$ cat src/rtl/execute_memory_skid_register_pkg.sv
// execute_memory_skid_register_pkg: shared FSM encoding, default widths and EX/MEM payload types
package execute_memory_skid_register_pkg;
    localparam int XLEN_DEF       = 32;
    localparam int REG_ADDR_W_DEF = 5;

    typedef enum logic [1:0] {
        ST_EMPTY = 2'd0,
        ST_BUSY  = 2'd1,
        ST_FULL  = 2'd2
    } skid_state_e;

    typedef struct packed {
        logic [2:0] funct3;
        logic       mem_read;
        logic       mem_write;
        logic       mem_to_reg;
        logic       reg_write;
        logic       jump;
    } em_ctrl_t;

    typedef struct packed {
        logic [XLEN_DEF-1:0]       alu_result;
        logic [XLEN_DEF-1:0]       store_data;
        logic [XLEN_DEF-1:0]       pc_plus4;
        logic [REG_ADDR_W_DEF-1:0] rd;
        em_ctrl_t                  ctrl;
    } em_payload_t;
endpackage

$ cat src/rtl/execute_memory_skid_register_skid.sv
// pipe_skid_buffer: generic two-entry skid buffer (main drives output, skid absorbs one op of backpressure)
module pipe_skid_buffer
    import execute_memory_skid_register_pkg::*;
#(
    parameter int W = 8
) (
    input  logic         i_clk,
    input  logic         i_rst,
    input  logic         i_flush,
    input  logic         i_valid,
    output logic         o_ready,
    input  logic [W-1:0] i_data,
    output logic         o_valid,
    input  logic         i_ready,
    output logic [W-1:0] o_data
);
    skid_state_e r_state, w_state_next;
    logic [W-1:0] r_main, r_skid, w_main_next, w_skid_next;
    logic         w_accept, w_drain;

    // ready comes straight from the state register, so it never depends on i_ready
    assign o_valid  = (r_state == ST_BUSY) || (r_state == ST_FULL);
    assign o_ready  = r_state != ST_FULL;
    assign o_data   = r_main;
    assign w_accept = i_valid && o_ready;
    assign w_drain  = o_valid && i_ready;

    always_comb begin
        w_state_next = r_state;
        w_main_next  = r_main;
        w_skid_next  = r_skid;
        case (r_state)
            ST_EMPTY: if (w_accept) begin
                w_state_next = ST_BUSY;
                w_main_next  = i_data;
            end
            ST_BUSY: if (w_accept && w_drain) begin
                w_main_next = i_data;
            end else if (w_accept) begin
                w_state_next = ST_FULL;
                w_skid_next  = i_data;
            end else if (w_drain) begin
                w_state_next = ST_EMPTY;
            end
            ST_FULL: if (w_drain) begin
                w_state_next = ST_BUSY;
                w_main_next  = r_skid;
            end
            default: w_state_next = ST_EMPTY;
        endcase
        if (i_flush) w_state_next = ST_EMPTY;
    end

    always_ff @(posedge i_clk or posedge i_rst) begin
        if (i_rst) begin
            r_state <= ST_EMPTY;
            r_main  <= '0;
            r_skid  <= '0;
        end else begin
            r_state <= w_state_next;
            r_main  <= w_main_next;
            r_skid  <= w_skid_next;
        end
    end
endmodule

$ cat src/rtl/execute_memory_skid_register.sv
// execute_memory_skid_register: EX->MEM skid register with EX/MEM forwarding and load-use detection
// Define PIPE_PERF_CNT_EN to add saturating stall/bubble/flush counters.
module execute_memory_skid_register
    import execute_memory_skid_register_pkg::*;
#(
    parameter int XLEN       = XLEN_DEF,
    parameter int REG_ADDR_W = REG_ADDR_W_DEF
`ifdef PIPE_PERF_CNT_EN
    ,
    parameter int CNT_W      = 32
`endif
) (
    input  logic                  clk_i,
    input  logic                  rst_i,
    input  logic                  flush_i,
    input  logic                  ex_valid_i,
    output logic                  ex_ready_o,
    input  logic [XLEN-1:0]       alu_result_i,
    input  logic [XLEN-1:0]       store_data_i,
    input  logic [XLEN-1:0]       pc_plus4_i,
    input  logic [REG_ADDR_W-1:0] rd_i,
    input  logic [2:0]            funct3_i,
    input  logic                  mem_read_i,
    input  logic                  mem_write_i,
    input  logic                  mem_to_reg_i,
    input  logic                  reg_write_i,
    input  logic                  jump_i,
    output logic                  em_valid_o,
    input  logic                  em_ready_i,
    output logic [XLEN-1:0]       em_alu_result_o,
    output logic [XLEN-1:0]       em_store_data_o,
    output logic [XLEN-1:0]       em_pc_plus4_o,
    output logic [REG_ADDR_W-1:0] em_rd_o,
    output logic [2:0]            em_funct3_o,
    output logic                  em_mem_read_o,
    output logic                  em_mem_write_o,
    output logic                  em_mem_to_reg_o,
    output logic                  em_reg_write_o,
    output logic                  em_jump_o,
    input  logic [REG_ADDR_W-1:0] de_rs1_i,
    input  logic [REG_ADDR_W-1:0] de_rs2_i,
    output logic                  fwd_valid_o,
    output logic [REG_ADDR_W-1:0] fwd_rd_o,
    output logic [XLEN-1:0]       fwd_data_o,
    output logic                  load_use_o
`ifdef PIPE_PERF_CNT_EN
    ,
    output logic [CNT_W-1:0]      stall_cnt_o,
    output logic [CNT_W-1:0]      bubble_cnt_o,
    output logic [CNT_W-1:0]      flush_cnt_o
`endif
);
    localparam int PW = 3 * XLEN + REG_ADDR_W + $bits(em_ctrl_t);

    em_ctrl_t        w_in_ctrl, w_out_ctrl;
    logic [PW-1:0]   w_in_payload, w_out_payload;

    // x0 is never written, so it must never look like a forwarding source
    assign w_in_ctrl = '{
        funct3:     funct3_i,
        mem_read:   mem_read_i,
        mem_write:  mem_write_i,
        mem_to_reg: mem_to_reg_i,
        reg_write:  reg_write_i && (rd_i != '0),
        jump:       jump_i
    };
    assign w_in_payload = {alu_result_i, store_data_i, pc_plus4_i, rd_i, w_in_ctrl};

    pipe_skid_buffer #(.W(PW)) u_skid (
        .i_clk   (clk_i),
        .i_rst   (rst_i),
        .i_flush (flush_i),
        .i_valid (ex_valid_i),
        .o_ready (ex_ready_o),
        .i_data  (w_in_payload),
        .o_valid (em_valid_o),
        .i_ready (em_ready_i),
        .o_data  (w_out_payload)
    );

    assign {em_alu_result_o, em_store_data_o, em_pc_plus4_o, em_rd_o, w_out_ctrl} = w_out_payload;
    assign em_funct3_o     = w_out_ctrl.funct3;
    assign em_mem_read_o   = w_out_ctrl.mem_read;
    assign em_mem_write_o  = w_out_ctrl.mem_write;
    assign em_mem_to_reg_o = w_out_ctrl.mem_to_reg;
    assign em_reg_write_o  = w_out_ctrl.reg_write;
    assign em_jump_o       = w_out_ctrl.jump;

    assign fwd_valid_o = em_valid_o && em_reg_write_o;
    assign fwd_rd_o    = em_rd_o;
    assign fwd_data_o  = em_jump_o ? em_pc_plus4_o : em_alu_result_o;
    assign load_use_o  = em_valid_o && em_mem_read_o && (em_rd_o != '0) &&
                         ((em_rd_o == de_rs1_i) || (em_rd_o == de_rs2_i));

`ifdef PIPE_PERF_CNT_EN
    logic [CNT_W-1:0] r_stall_cnt, r_bubble_cnt, r_flush_cnt;

    always_ff @(posedge clk_i or posedge rst_i) begin
        if (rst_i) begin
            r_stall_cnt  <= '0;
            r_bubble_cnt <= '0;
            r_flush_cnt  <= '0;
        end else begin
            if (ex_valid_i && !ex_ready_o && r_stall_cnt != '1) r_stall_cnt <= r_stall_cnt + CNT_W'(1);
            if (!em_valid_o && em_ready_i && r_bubble_cnt != '1) r_bubble_cnt <= r_bubble_cnt + CNT_W'(1);
            if (flush_i && r_flush_cnt != '1) r_flush_cnt <= r_flush_cnt + CNT_W'(1);
        end
    end

    assign stall_cnt_o  = r_stall_cnt;
    assign bubble_cnt_o = r_bubble_cnt;
    assign flush_cnt_o  = r_flush_cnt;
`endif
endmodule

$ cat config.mk
export PLATFORM = ihp-sg13g2
export DESIGN_NAME = execute_memory_skid_register
export DESIGN_NICKNAME = d
export VERILOG_FILES = /design/src/rtl/execute_memory_skid_register_pkg.sv /design/src/rtl/execute_memory_skid_register_skid.sv /design/src/rtl/execute_memory_skid_register.sv
export SDC_FILE = /design/constraint.sdc
export NUM_CORES = 1
export LEC_CHECK = 0
export BUFFER_PORTS_ARGS = -buffer_cell sg13g2_buf_2
export CORE_MARGIN = 22
export CORE_UTILIZATION = 58
export DETAILED_ROUTE_END_ITERATION = 7
export PLACE_DENSITY_LB_ADDON = 0.08
export REMOVE_ABC_BUFFERS = 1
export SLEW_MARGIN = 20
export SYNTH_ARGS = -nofsm -noshare
export SYNTH_HDL_FRONTEND = slang
export SYNTH_SLANG_ARGS = --single-unit
export TNS_END_PERCENT = 20
$ cat constraint.sdc
create_clock -name clk_i -period 11.23 [get_ports clk_i]
set_clock_uncertainty 0.1 [all_clocks]
set_input_delay 2.246 -clock clk_i [delete_from_list [all_inputs] [get_ports clk_i]]
set_output_delay 2.246 -clock clk_i [all_outputs]
set_load 0.02 [all_outputs]
==> results of run 1 <==
## cell type report
cell class | instances | share of cell area [%]
clock buffer | 33 | 6.22
multi-input combinational | 403 | 31.3
inverter | 3 | 0.0732
timing repair buffer | 363 | 14.0
clock inverter | 1 | 0.0488
sequential | 220 | 48.3
## state kept, by name, summed over array words and instances (netlist names)
signal          count
u_skid.r_skid     109
u_skid.r_state      2
u_skid.o_data     109
## synthesized netlist by cell type, types with 4 or more instances
master | instances | area share, %
xor2_1 | 7 | 0.55
buf_4 | 9 | 0.70
buf_8 | 13 | 1.6
mux2_2 | 8 | 0.86
buf_2 | 11 | 0.54
o21ai_1 | 4 | 0.20
buf_16 | 5 | 1.2
mux2_1 | 348 | 34
nand2b_1 | 4 | 0.20
buf_1 | 10 | 0.39
xnor2_1 | 4 | 0.31
dfrbpq_1 | 220 | 58
nand2_1 | 5 | 0.20
## kinds of logic after synthesis
group	count (synthesis)	share of synthesized area, %
muxes	356	34.8
DFF	220	57.9
buffers and inverters	51	4.58
and+or+nand+nor	27	1.37
xor gates and xnor gates	11	0.858
AOI/OAI and AO/OA	9	0.478
## how the worst min path moves through the flow
stage	depth (start not counted)	slack, ns	to	start
after CTS	2	0.21	u_skid.r_skid[1]$_DFFE_PP0P_	u_skid.r_skid[1]$_DFFE_PP0P_
after global routing	2	0.22	u_skid.o_data[1]$_DFFE_PP0P_	u_skid.o_data[1]$_DFFE_PP0P_
final	2	0.21	u_skid.r_skid[1]$_DFFE_PP0P_	u_skid.r_skid[1]$_DFFE_PP0P_
after global placement	2	0.17	u_skid.r_skid[1]$_DFFE_PP0P_	u_skid.r_skid[1]$_DFFE_PP0P_
after detailed placement	2	0.20	u_skid.r_skid[1]$_DFFE_PP0P_	u_skid.r_skid[1]$_DFFE_PP0P_
after floorplan	2	0.16	u_skid.r_skid[1]$_DFFE_PP0P_	u_skid.r_skid[1]$_DFFE_PP0P_
## per-layer routing
| layer | share of wire, % | routed length [µm] | up-vias | global-route usage [%] |
|---|---|---|---|---|
| Metal2 | 53 | 19600 | 3031 | 23.8 |
| Metal4 | 1.1 | 396 | 0 | 0.117 |
| Metal3 | 46 | 17100 | 54 | 15.7 |
| Metal1 | - | - | 3304 | - |
| Metal5 | 0 | 0 | - | 0 |
## worst min-delay path, stage by stage, from the launching register on
cell      delay (ns)
dfrbpq_1        0.18
nand2_1         0.04
o21ai_1         0.05
## where the power goes
part / internal [mW] / switching [mW] / total, mW
Clock: 0.394 / 0.215 / 0.609
Combinational: 0.191 / 0.158 / 0.349
Sequential: 1.27 / 0.0708 / 1.34
==> impl_metrics.env, run 1 <==
export IMPL_drive_gt1_share_pct=31.2
export IMPL_crit_top_cell="buf_2"
export IMPL_crit_arrival_ns=2.83
export IMPL_cts_tree="built"
export IMPL_hold_path_class="reg -> reg"
export IMPL_ys_flop_type="dfrbpq_1"
export IMPL_maxSlewViolCount=0
export IMPL_finalSetupViolations=0
export IMPL_ys_warn_count=1
export IMPL_crit_family="simple AND/OR/NAND/NOR gates"
export IMPL_drc=0
export IMPL_first_pass_iters=4
export IMPL_ctsResizeCount=0
export IMPL_reg2reg_depth=8
export IMPL_rows=47
export IMPL_via_per_inst=6.25
export IMPL_cts_sinks=220
export IMPL_hold_buffers=0
export IMPL_drv_fanout=0
export IMPL_cp_startpoint="de_rs2_i[4]"
export IMPL_post_cts_setup_buffer_count=0
export IMPL_power_leakage_nw=790
export IMPL_cts_inserted_buffers=33
export IMPL_clkLatencyLatePin_ns=0.30
export IMPL_cp_endpoint="load_use_o"
export IMPL_gp_congestion=0.575
export IMPL_ioPinCount=274
export IMPL_critPathKind="in -> out"
export IMPL_final_cell_mix="mux2_1, buf_2, dfrbpq_1"
export IMPL_h_tree_depth=2
export IMPL_start_util_pct=58.5
export IMPL_antenna_found_initial=0
export IMPL_setup_slack_ns=6.05
export IMPL_coreArea_um2=31800
export IMPL_final_common_cell="mux2_1"
export IMPL_syn2layout_area_growth_pct=19.8
export IMPL_multi_input_area_um2=6980
export IMPL_routedWlPerCell_um=36.2
export IMPL_fin_setup_tns_ns=0
export IMPL_grt_pass1_wl_mm=55.0
export IMPL_port_buffers=273
export IMPL_r2r_start="u_skid.r_state[0]$_DFFE_PP0P_"
export IMPL_seq_area_um2=10800
export IMPL_r2r_slack_ns=9.01
export IMPL_fillers=1325
export IMPL_clk_path_buf_depth=3
export IMPL_cp_depth=6
export IMPL_fin_crit_sh_pct=46.1
export IMPL_reg2reg_to="u_skid.o_data[73]$_DFFE_PP0P_"
export IMPL_crit_path_top_delay_cell="nor3_1"
export IMPL_hold_viol=0
export IMPL_ys_seq_area_share_pct=57.9
export IMPL_fin_util_pct=70.1
export IMPL_cp_end_kind="output pin"
export IMPL_rsz0062_at_grt="no"
export IMPL_postRouteAntennaNets=0
export IMPL_cts_root_buf="buf_8"
export IMPL_cap_violations=0
export IMPL_outcome="completed"
export IMPL_path_cells="buf_2 -> xor2_1 -> nor3_1 -> nand3_1 -> a21oi_1 -> buf_2"
export IMPL_synth_distinct_cells=28
export IMPL_netlist_area_um2=18600
export IMPL_drtIter0Drc=180
export IMPL_place_ws_ns=6.05
export IMPL_vdd_drop_max_mv=1.19
export IMPL_cp_num_buf_inv=2
export IMPL_worst_hold_slack_ns=0.208
export IMPL_slowest_delay_ns=0.13
export IMPL_period_minus_slack_ns=5.18
export IMPL_die_area_um2=49800
export IMPL_yosys_register_bits=220
export IMPL_die_w_um=223
export IMPL_grt_max_degree=9
export IMPL_first_global_vias=7211
export IMPL_synthCells=674
export IMPL_fin_area_um2=22300
export IMPL_routed_wirelength_mm=37.0
export IMPL_taps=0
export IMPL_die_height_um=223
export IMPL_postPlaceCellArea_um2=20900
export IMPL_power_density_nw_per_um2=103
export IMPL_gr_usage_all_layers_pct=9.68
export IMPL_synth_area_per_cell_um2=27.6
export IMPL_worstPathRequired_ns=8.88
export IMPL_worst_pin_slew_ns=0.361
export IMPL_slew_headroom_pct=85.6
export IMPL_instances_no_fill=1023
export IMPL_dr_total_vias=6389
export IMPL_place_inst=989
export IMPL_start_kind="input pin"
export IMPL_p_total_mw=2.30
export IMPL_crit_path_max_fanout=1
export IMPL_num_nets_final=1148
export IMPL_fmax_ghz=0.193
export IMPL_gr_total_overflow=0
export IMPL_path_clk_slew_ns=0.03
export IMPL_dp_hpwl_mm=30.0
export IMPL_antennaDiodeCount=0
Power figures use the tool's default switching activity.
==> run 2: changes to the inputs <==
Settings changed: CORE_UTILIZATION 58 to 54.
Clock period 11.23 ns to 5.2 ns, I/O delays scaled along.
==> run 2 against run 1 <==
  * Critical path depth unchanged
  * Total power up 120%
  * Count of clock-buffer cells in the layout unchanged
  * Via count down 0.45%
  * Highest routed layer unchanged
  * Sequential power up 120%
  * Combinational power up 120%
  * Clock power up 120%
  * Routed wire length up 1.3%
  * Flip-flop and latch count unchanged
==> impl_metrics.env, run 2 (same netlist as run 1, synthesis figures left out) <==
export IMPL_outcome="completed"
export IMPL_dp_hpwl_mm=30.2
export IMPL_fmax_ghz=0.363
export IMPL_fin_setup_tns_ns=0
export IMPL_top_layer_used="Metal4"
export IMPL_first_global_vias=7367
export IMPL_antennaDiodeCount=0
export IMPL_finalSetupViolations=0
export IMPL_post_cts_setup_buffer_count=0
export IMPL_r2r_start="u_skid.r_state[0]$_DFFE_PP0P_"
export IMPL_h_tree_depth=2
export IMPL_reg2reg_depth=8
export IMPL_power_density_nw_per_um2=223
export IMPL_combPwrFrac_pct=15.2
export IMPL_period_minus_slack_ns=2.75
export IMPL_holdCritStartpoint="u_skid.r_skid[93]$_DFFE_PP0P_"
export IMPL_num_nets_final=1148
export IMPL_rows=48
export IMPL_clk_path_buf_depth=3
export IMPL_clkLatencyLatePin_ns=0.29
export IMPL_maxSlewViolCount=0
export IMPL_grt_max_degree=9
export IMPL_metal2Wirelength_mm=20.3
export IMPL_hold_viol=0
export IMPL_seqPwrFrac_pct=58.3
export IMPL_port_buffers=273
export IMPL_netSwitchingFraction_pct=19.3
export IMPL_start_kind="input pin"
export IMPL_whs_path_depth=1
export IMPL_gr_usage_all_layers_pct=9.21
export IMPL_clkPwrFrac_pct=26.5
export IMPL_taps=0
export IMPL_coreArea_um2=33600
export IMPL_hold_end="u_skid.r_skid[93]$_DFFE_PP0P_"
export IMPL_fillers=1510
export IMPL_routedWlPerCell_um=36.6
export IMPL_hold_path_class="reg -> reg"
export IMPL_seq_area_um2=10800
export IMPL_crit_arrival_ns=1.61
export IMPL_drv_fanout=0
export IMPL_worstPathRequired_ns=4.06
export IMPL_die_w_um=230
export IMPL_dr_total_vias=6360
export IMPL_routed_wirelength_mm=37.5
export IMPL_vdd_drop_max_mv=2.20
export IMPL_fin_util_pct=66.3
export IMPL_final_cell_mix="mux2_1, buf_2, dfrbpq_1"
export IMPL_path_clk_slew_ns=0.03
export IMPL_worst_pin_slew_ns=0.311
export IMPL_drc=0
export IMPL_cts_inserted_buffers=33
export IMPL_hold_buffers=0
export IMPL_multi_input_area_um2=6980
export IMPL_start_util_pct=55.4
export IMPL_power_leakage_nw=893
export IMPL_gp_congestion=0.578
export IMPL_postRouteAntennaNets=0
export IMPL_cts_root_buf="buf_8"
export IMPL_critPathKind="in -> out"
export IMPL_slew_headroom_pct=87.6
export IMPL_final_common_cell="mux2_1"
export IMPL_via_per_inst=6.22
export IMPL_drtIter0Drc=211
export IMPL_wl_metal4_um=308
export IMPL_cp_end_kind="output pin"
export IMPL_p_switching_mw=0.960
export IMPL_cts_tree="built"
export IMPL_r2r_slack_ns=2.98
export IMPL_die_height_um=230
export IMPL_syn2layout_area_growth_pct=19.9
export IMPL_antenna_found_initial=0
export IMPL_wl_metal3_mm=16.9
export IMPL_internal_power_mw=4.01
export IMPL_cts_sinks=220
export IMPL_ctsResizeCount=0
export IMPL_first_pass_iters=4
export IMPL_die_area_um2=52700
export IMPL_gr_total_overflow=0
export IMPL_grt_pass1_wl_mm=55.7
export IMPL_crit_path_max_fanout=1
export IMPL_cap_violations=0
export IMPL_reg2reg_to="u_skid.o_data[42]$_DFFE_PP0P_"
export IMPL_ioPinCount=274
export IMPL_fin_crit_sh_pct=52.9
export IMPL_rsz0062_at_grt="no"
export IMPL_drive_gt1_share_pct=31.3
[run 2: final cells by class]
cell class	count	share of cell area, %
clock buffers	33	6.22
clock inverters	1	0.0488
inverters	3	0.0732
multi-input cells	403	31.3
flip-flops and latches	220	48.3
repair buffers	363	14.0
[run 2: metrics by stage]
stage | setup slack [ns] | cell area, µm² | std cells | total power, mW | hold WS, ns
6_report | 2.45 | 22300 | 1023 | 4.97 | 0.216
5_1_grt | 2.36 | 22300 | 1023 | 5.12 | 0.223
4_1_cts | 2.44 | 22300 | 1023 | 4.99 | 0.217
3_5_place_dp | 2.22 | 20900 | 989 | 3.67 | 0.206
3_3_place_gp | 2.32 | 20900 | 989 | 3.64 | 0.179
2_1_floorplan | 0.0685 | 17800 | 626 | 3.43 | 0.160
[run 2: worst max path at each step]
stage,startpoint,end,slack [ns]
2_1_floorplan,em_ready_i,u_skid.r_skid[0]$_DFFE_PP0P_,0.07
3_3_place_gp,em_ready_i,u_skid.r_skid[85]$_DFFE_PP0P_,2.32
3_5_place_dp,em_ready_i,u_skid.r_skid[85]$_DFFE_PP0P_,2.22
4_1_cts,de_rs1_i[4],load_use_o,2.44
5_1_grt,de_rs1_i[4],load_use_o,2.36
6_report,de_rs1_i[4],load_use_o,2.45
[run 2: power by group through the flow]
stage,combinational [mW],clock (mW),sequential (mW)
2_1_floorplan,0.455,0,2.97
3_3_place_gp,0.742,0,2.90
3_5_place_dp,0.759,0,2.91
4_1_cts,0.763,1.32,2.90
5_1_grt,0.808,1.38,2.93
6_report,0.754,1.32,2.89
[run 2: critical path: stages]
cell and delay [ns]:
buf_2 0.06, xor2_1 0.10, nor3_1 0.12, nand3_1 0.09, a21oi_1 0.09, buf_2 0.12
[run 2: per-layer routing]
metal	track usage (%)	up-vias
Metal5	0	-
Metal4	0.0592	0
Metal3	14.9	39
Metal2	22.8	3027
Metal1	-	3294
==> run 3: changes to the inputs <==
Settings changed: CORE_UTILIZATION 54 to 49.
Clock period 5.2 ns to 2.5 ns, I/O delays scaled along.
==> run 3 against run 2 <==
  * Flip-flop and latch count is the same
  * Clock power grew 110%
  * Global-route usage shrank 0.55 points
  * Cell count grew 1.4%
  * Critical path type is now reg -> out
  * Largest power group unchanged
==> impl_metrics.env, run 3 (same netlist as run 1, synthesis figures left out) <==
export IMPL_die_w_um=239
export IMPL_ctsResizeCount=0
export IMPL_cts_root_buf="buf_8"
export IMPL_crit_path_top_delay_cell="buf_1"
export IMPL_hold_path_class="reg -> reg"
export IMPL_power_leakage_nw=1120
export IMPL_cts_inserted_buffers=33
export IMPL_grt_pass1_wl_mm=57.1
export IMPL_hold_buffers=0
export IMPL_start_util_pct=49.7
export IMPL_antenna_found_initial=0
export IMPL_drc=0
export IMPL_die_height_um=239
export IMPL_critPathKind="reg -> out"
export IMPL_crit_arrival_ns=1.44
export IMPL_drive_gt1_share_pct=32.9
export IMPL_hold_viol=0
export IMPL_internal_power_mw=8.35
export IMPL_first_pass_iters=4
export IMPL_dp_hpwl_mm=30.9
export IMPL_port_buffers=273
export IMPL_clk_path_buf_depth=3
export IMPL_netSwitchingFraction_pct=19.2
export IMPL_grt_max_degree=9
export IMPL_final_common_cell="mux2_1"
export IMPL_crit_path_max_fanout=8
export IMPL_start_kind="flip-flop"
export IMPL_cts_sinks=220
export IMPL_fmax_ghz=0.490
export IMPL_taps=0
export IMPL_ioPinCount=274
export IMPL_routedWlPerCell_um=36.9
export IMPL_antennaDiodeCount=0
export IMPL_syn2layout_area_growth_pct=21.2
export IMPL_place_ws_ns=0.504
export IMPL_cap_violations=0
export IMPL_post_cts_setup_buffer_count=0
export IMPL_maxSlewViolCount=0
export IMPL_slew_headroom_pct=78.7
export IMPL_first_global_vias=7326
export IMPL_dr_total_vias=6396
export IMPL_die_area_um2=57100
export IMPL_drtIter0Drc=238
export IMPL_gp_congestion=0.599
export IMPL_worstPathRequired_ns=1.90
export IMPL_period_minus_slack_ns=2.04
export IMPL_drv_fanout=0
export IMPL_clkPwrFrac_pct=26.4
export IMPL_fin_util_pct=60.2
export IMPL_num_nets_final=1162
export IMPL_crit_top_cell="buf_2"
export IMPL_finalSetupViolations=0
export IMPL_cp_end_kind="output pin"
export IMPL_worst_pin_slew_ns=0.535
export IMPL_fillers=1812
export IMPL_combPwrFrac_pct=15.3
export IMPL_via_per_inst=6.17
export IMPL_cts_tree="built"
export IMPL_p_switching_mw=1.99
export IMPL_rsz0062_at_grt="no"
export IMPL_worst_hold_slack_ns=0.186
export IMPL_final_cell_mix="mux2_1, buf_2, dfrbpq_1"
export IMPL_setup_slack_ns=0.459
export IMPL_slowest_delay_ns=0.29
export IMPL_vdd_drop_max_mv=5.54
export IMPL_gr_total_overflow=0
export IMPL_routed_wirelength_mm=38.3
export IMPL_path_clk_slew_ns=0.03
export IMPL_power_density_nw_per_um2=458
export IMPL_reg2reg_depth=7
export IMPL_path_cells="buf_1 -> buf_2 -> mux2_1 -> buf_2"
export IMPL_fin_crit_sh_pct=81.6
export IMPL_gr_usage_all_layers_pct=8.66
export IMPL_h_tree_depth=2
export IMPL_postRouteAntennaNets=0
export IMPL_coreArea_um2=37500
export IMPL_clkLatencyLatePin_ns=0.30
export IMPL_rows=51
export IMPL_outcome="completed"
export IMPL_seqPwrFrac_pct=58.2
export IMPL_whs_path_depth=2
-- run 3: worst paths after layout --
| path | startpoint | endpoint | slack, ns |
|---|---|---|---|
| setup / recovery | u_skid.o_data[0]$_DFFE_PP0P_ | fwd_data_o[20] | 0.46 |
| hold / removal | u_skid.r_skid[1]$_DFFE_PP0P_ | u_skid.r_skid[1]$_DFFE_PP0P_ | 0.19 |
| setup reg to reg | u_skid.r_state[1]$_DFFE_PP0P_ | u_skid.o_data[59]$_DFFE_PP0P_ | 0.68 |
| hold reg to reg | u_skid.r_skid[1]$_DFFE_PP0P_ | u_skid.r_skid[1]$_DFFE_PP0P_ | 0.19 |
| max in group asynchronous | rst_i | u_skid.r_skid[47]$_DFFE_PP0P_ | 1.17 |
| min in group asynchronous | rst_i | u_skid.r_skid[67]$_DFFE_PP0P_ | 0.50 |
-- run 3: critical path: cells and delay by family, from the launching register on --
family	cells	cell delay [ns]
buffers and inverters	3	0.66
DFF	1	0.28
muxes	1	0.21
-- run 3: metrics by stage --
stage          power, mW  cells  cell area [µm²]  TNS, ns
2_1_floorplan       7.13    626            17800  -772.12
3_3_place_gp        7.61   1002            21100        0
3_5_place_dp        7.65   1003            21100        0
4_1_cts             10.4   1037            22500        0
5_1_grt             10.7   1037            22500        0
6_report            10.3   1037            22500        0
-- run 3: power by group through the flow --
stage,combinational (mW),clock (mW),sequential [mW]
2_1_floorplan,0.946,0,6.18
3_3_place_gp,1.57,0,6.04
3_5_place_dp,1.60,0,6.05
4_1_cts,1.61,2.76,6.03
5_1_grt,1.70,2.88,6.09
6_report,1.59,2.73,6.02
-- run 3: area by class of cell --
class / instances / area, µm² / share of cell area (%)
inverter: 3 / 16.3 / 0.0724
clock inverter: 1 / 10.9 / 0.0483
sequential: 220 / 10800 / 47.8
clock buffer: 33 / 1390 / 6.16
timing repair buffer: 377 / 3370 / 15.0
multi-input combinational: 403 / 6980 / 31.0
-- run 3: metal layers --
metal   wire, µm  up-vias  part of all wire, %  GRT usage [%]
Metal1         -     3330                    -              -
Metal2     20100     3027                   53           20.8
Metal3     17700       39                   46           14.5
Metal4       373        0                 0.98              0
Metal5         0        -                    0              0
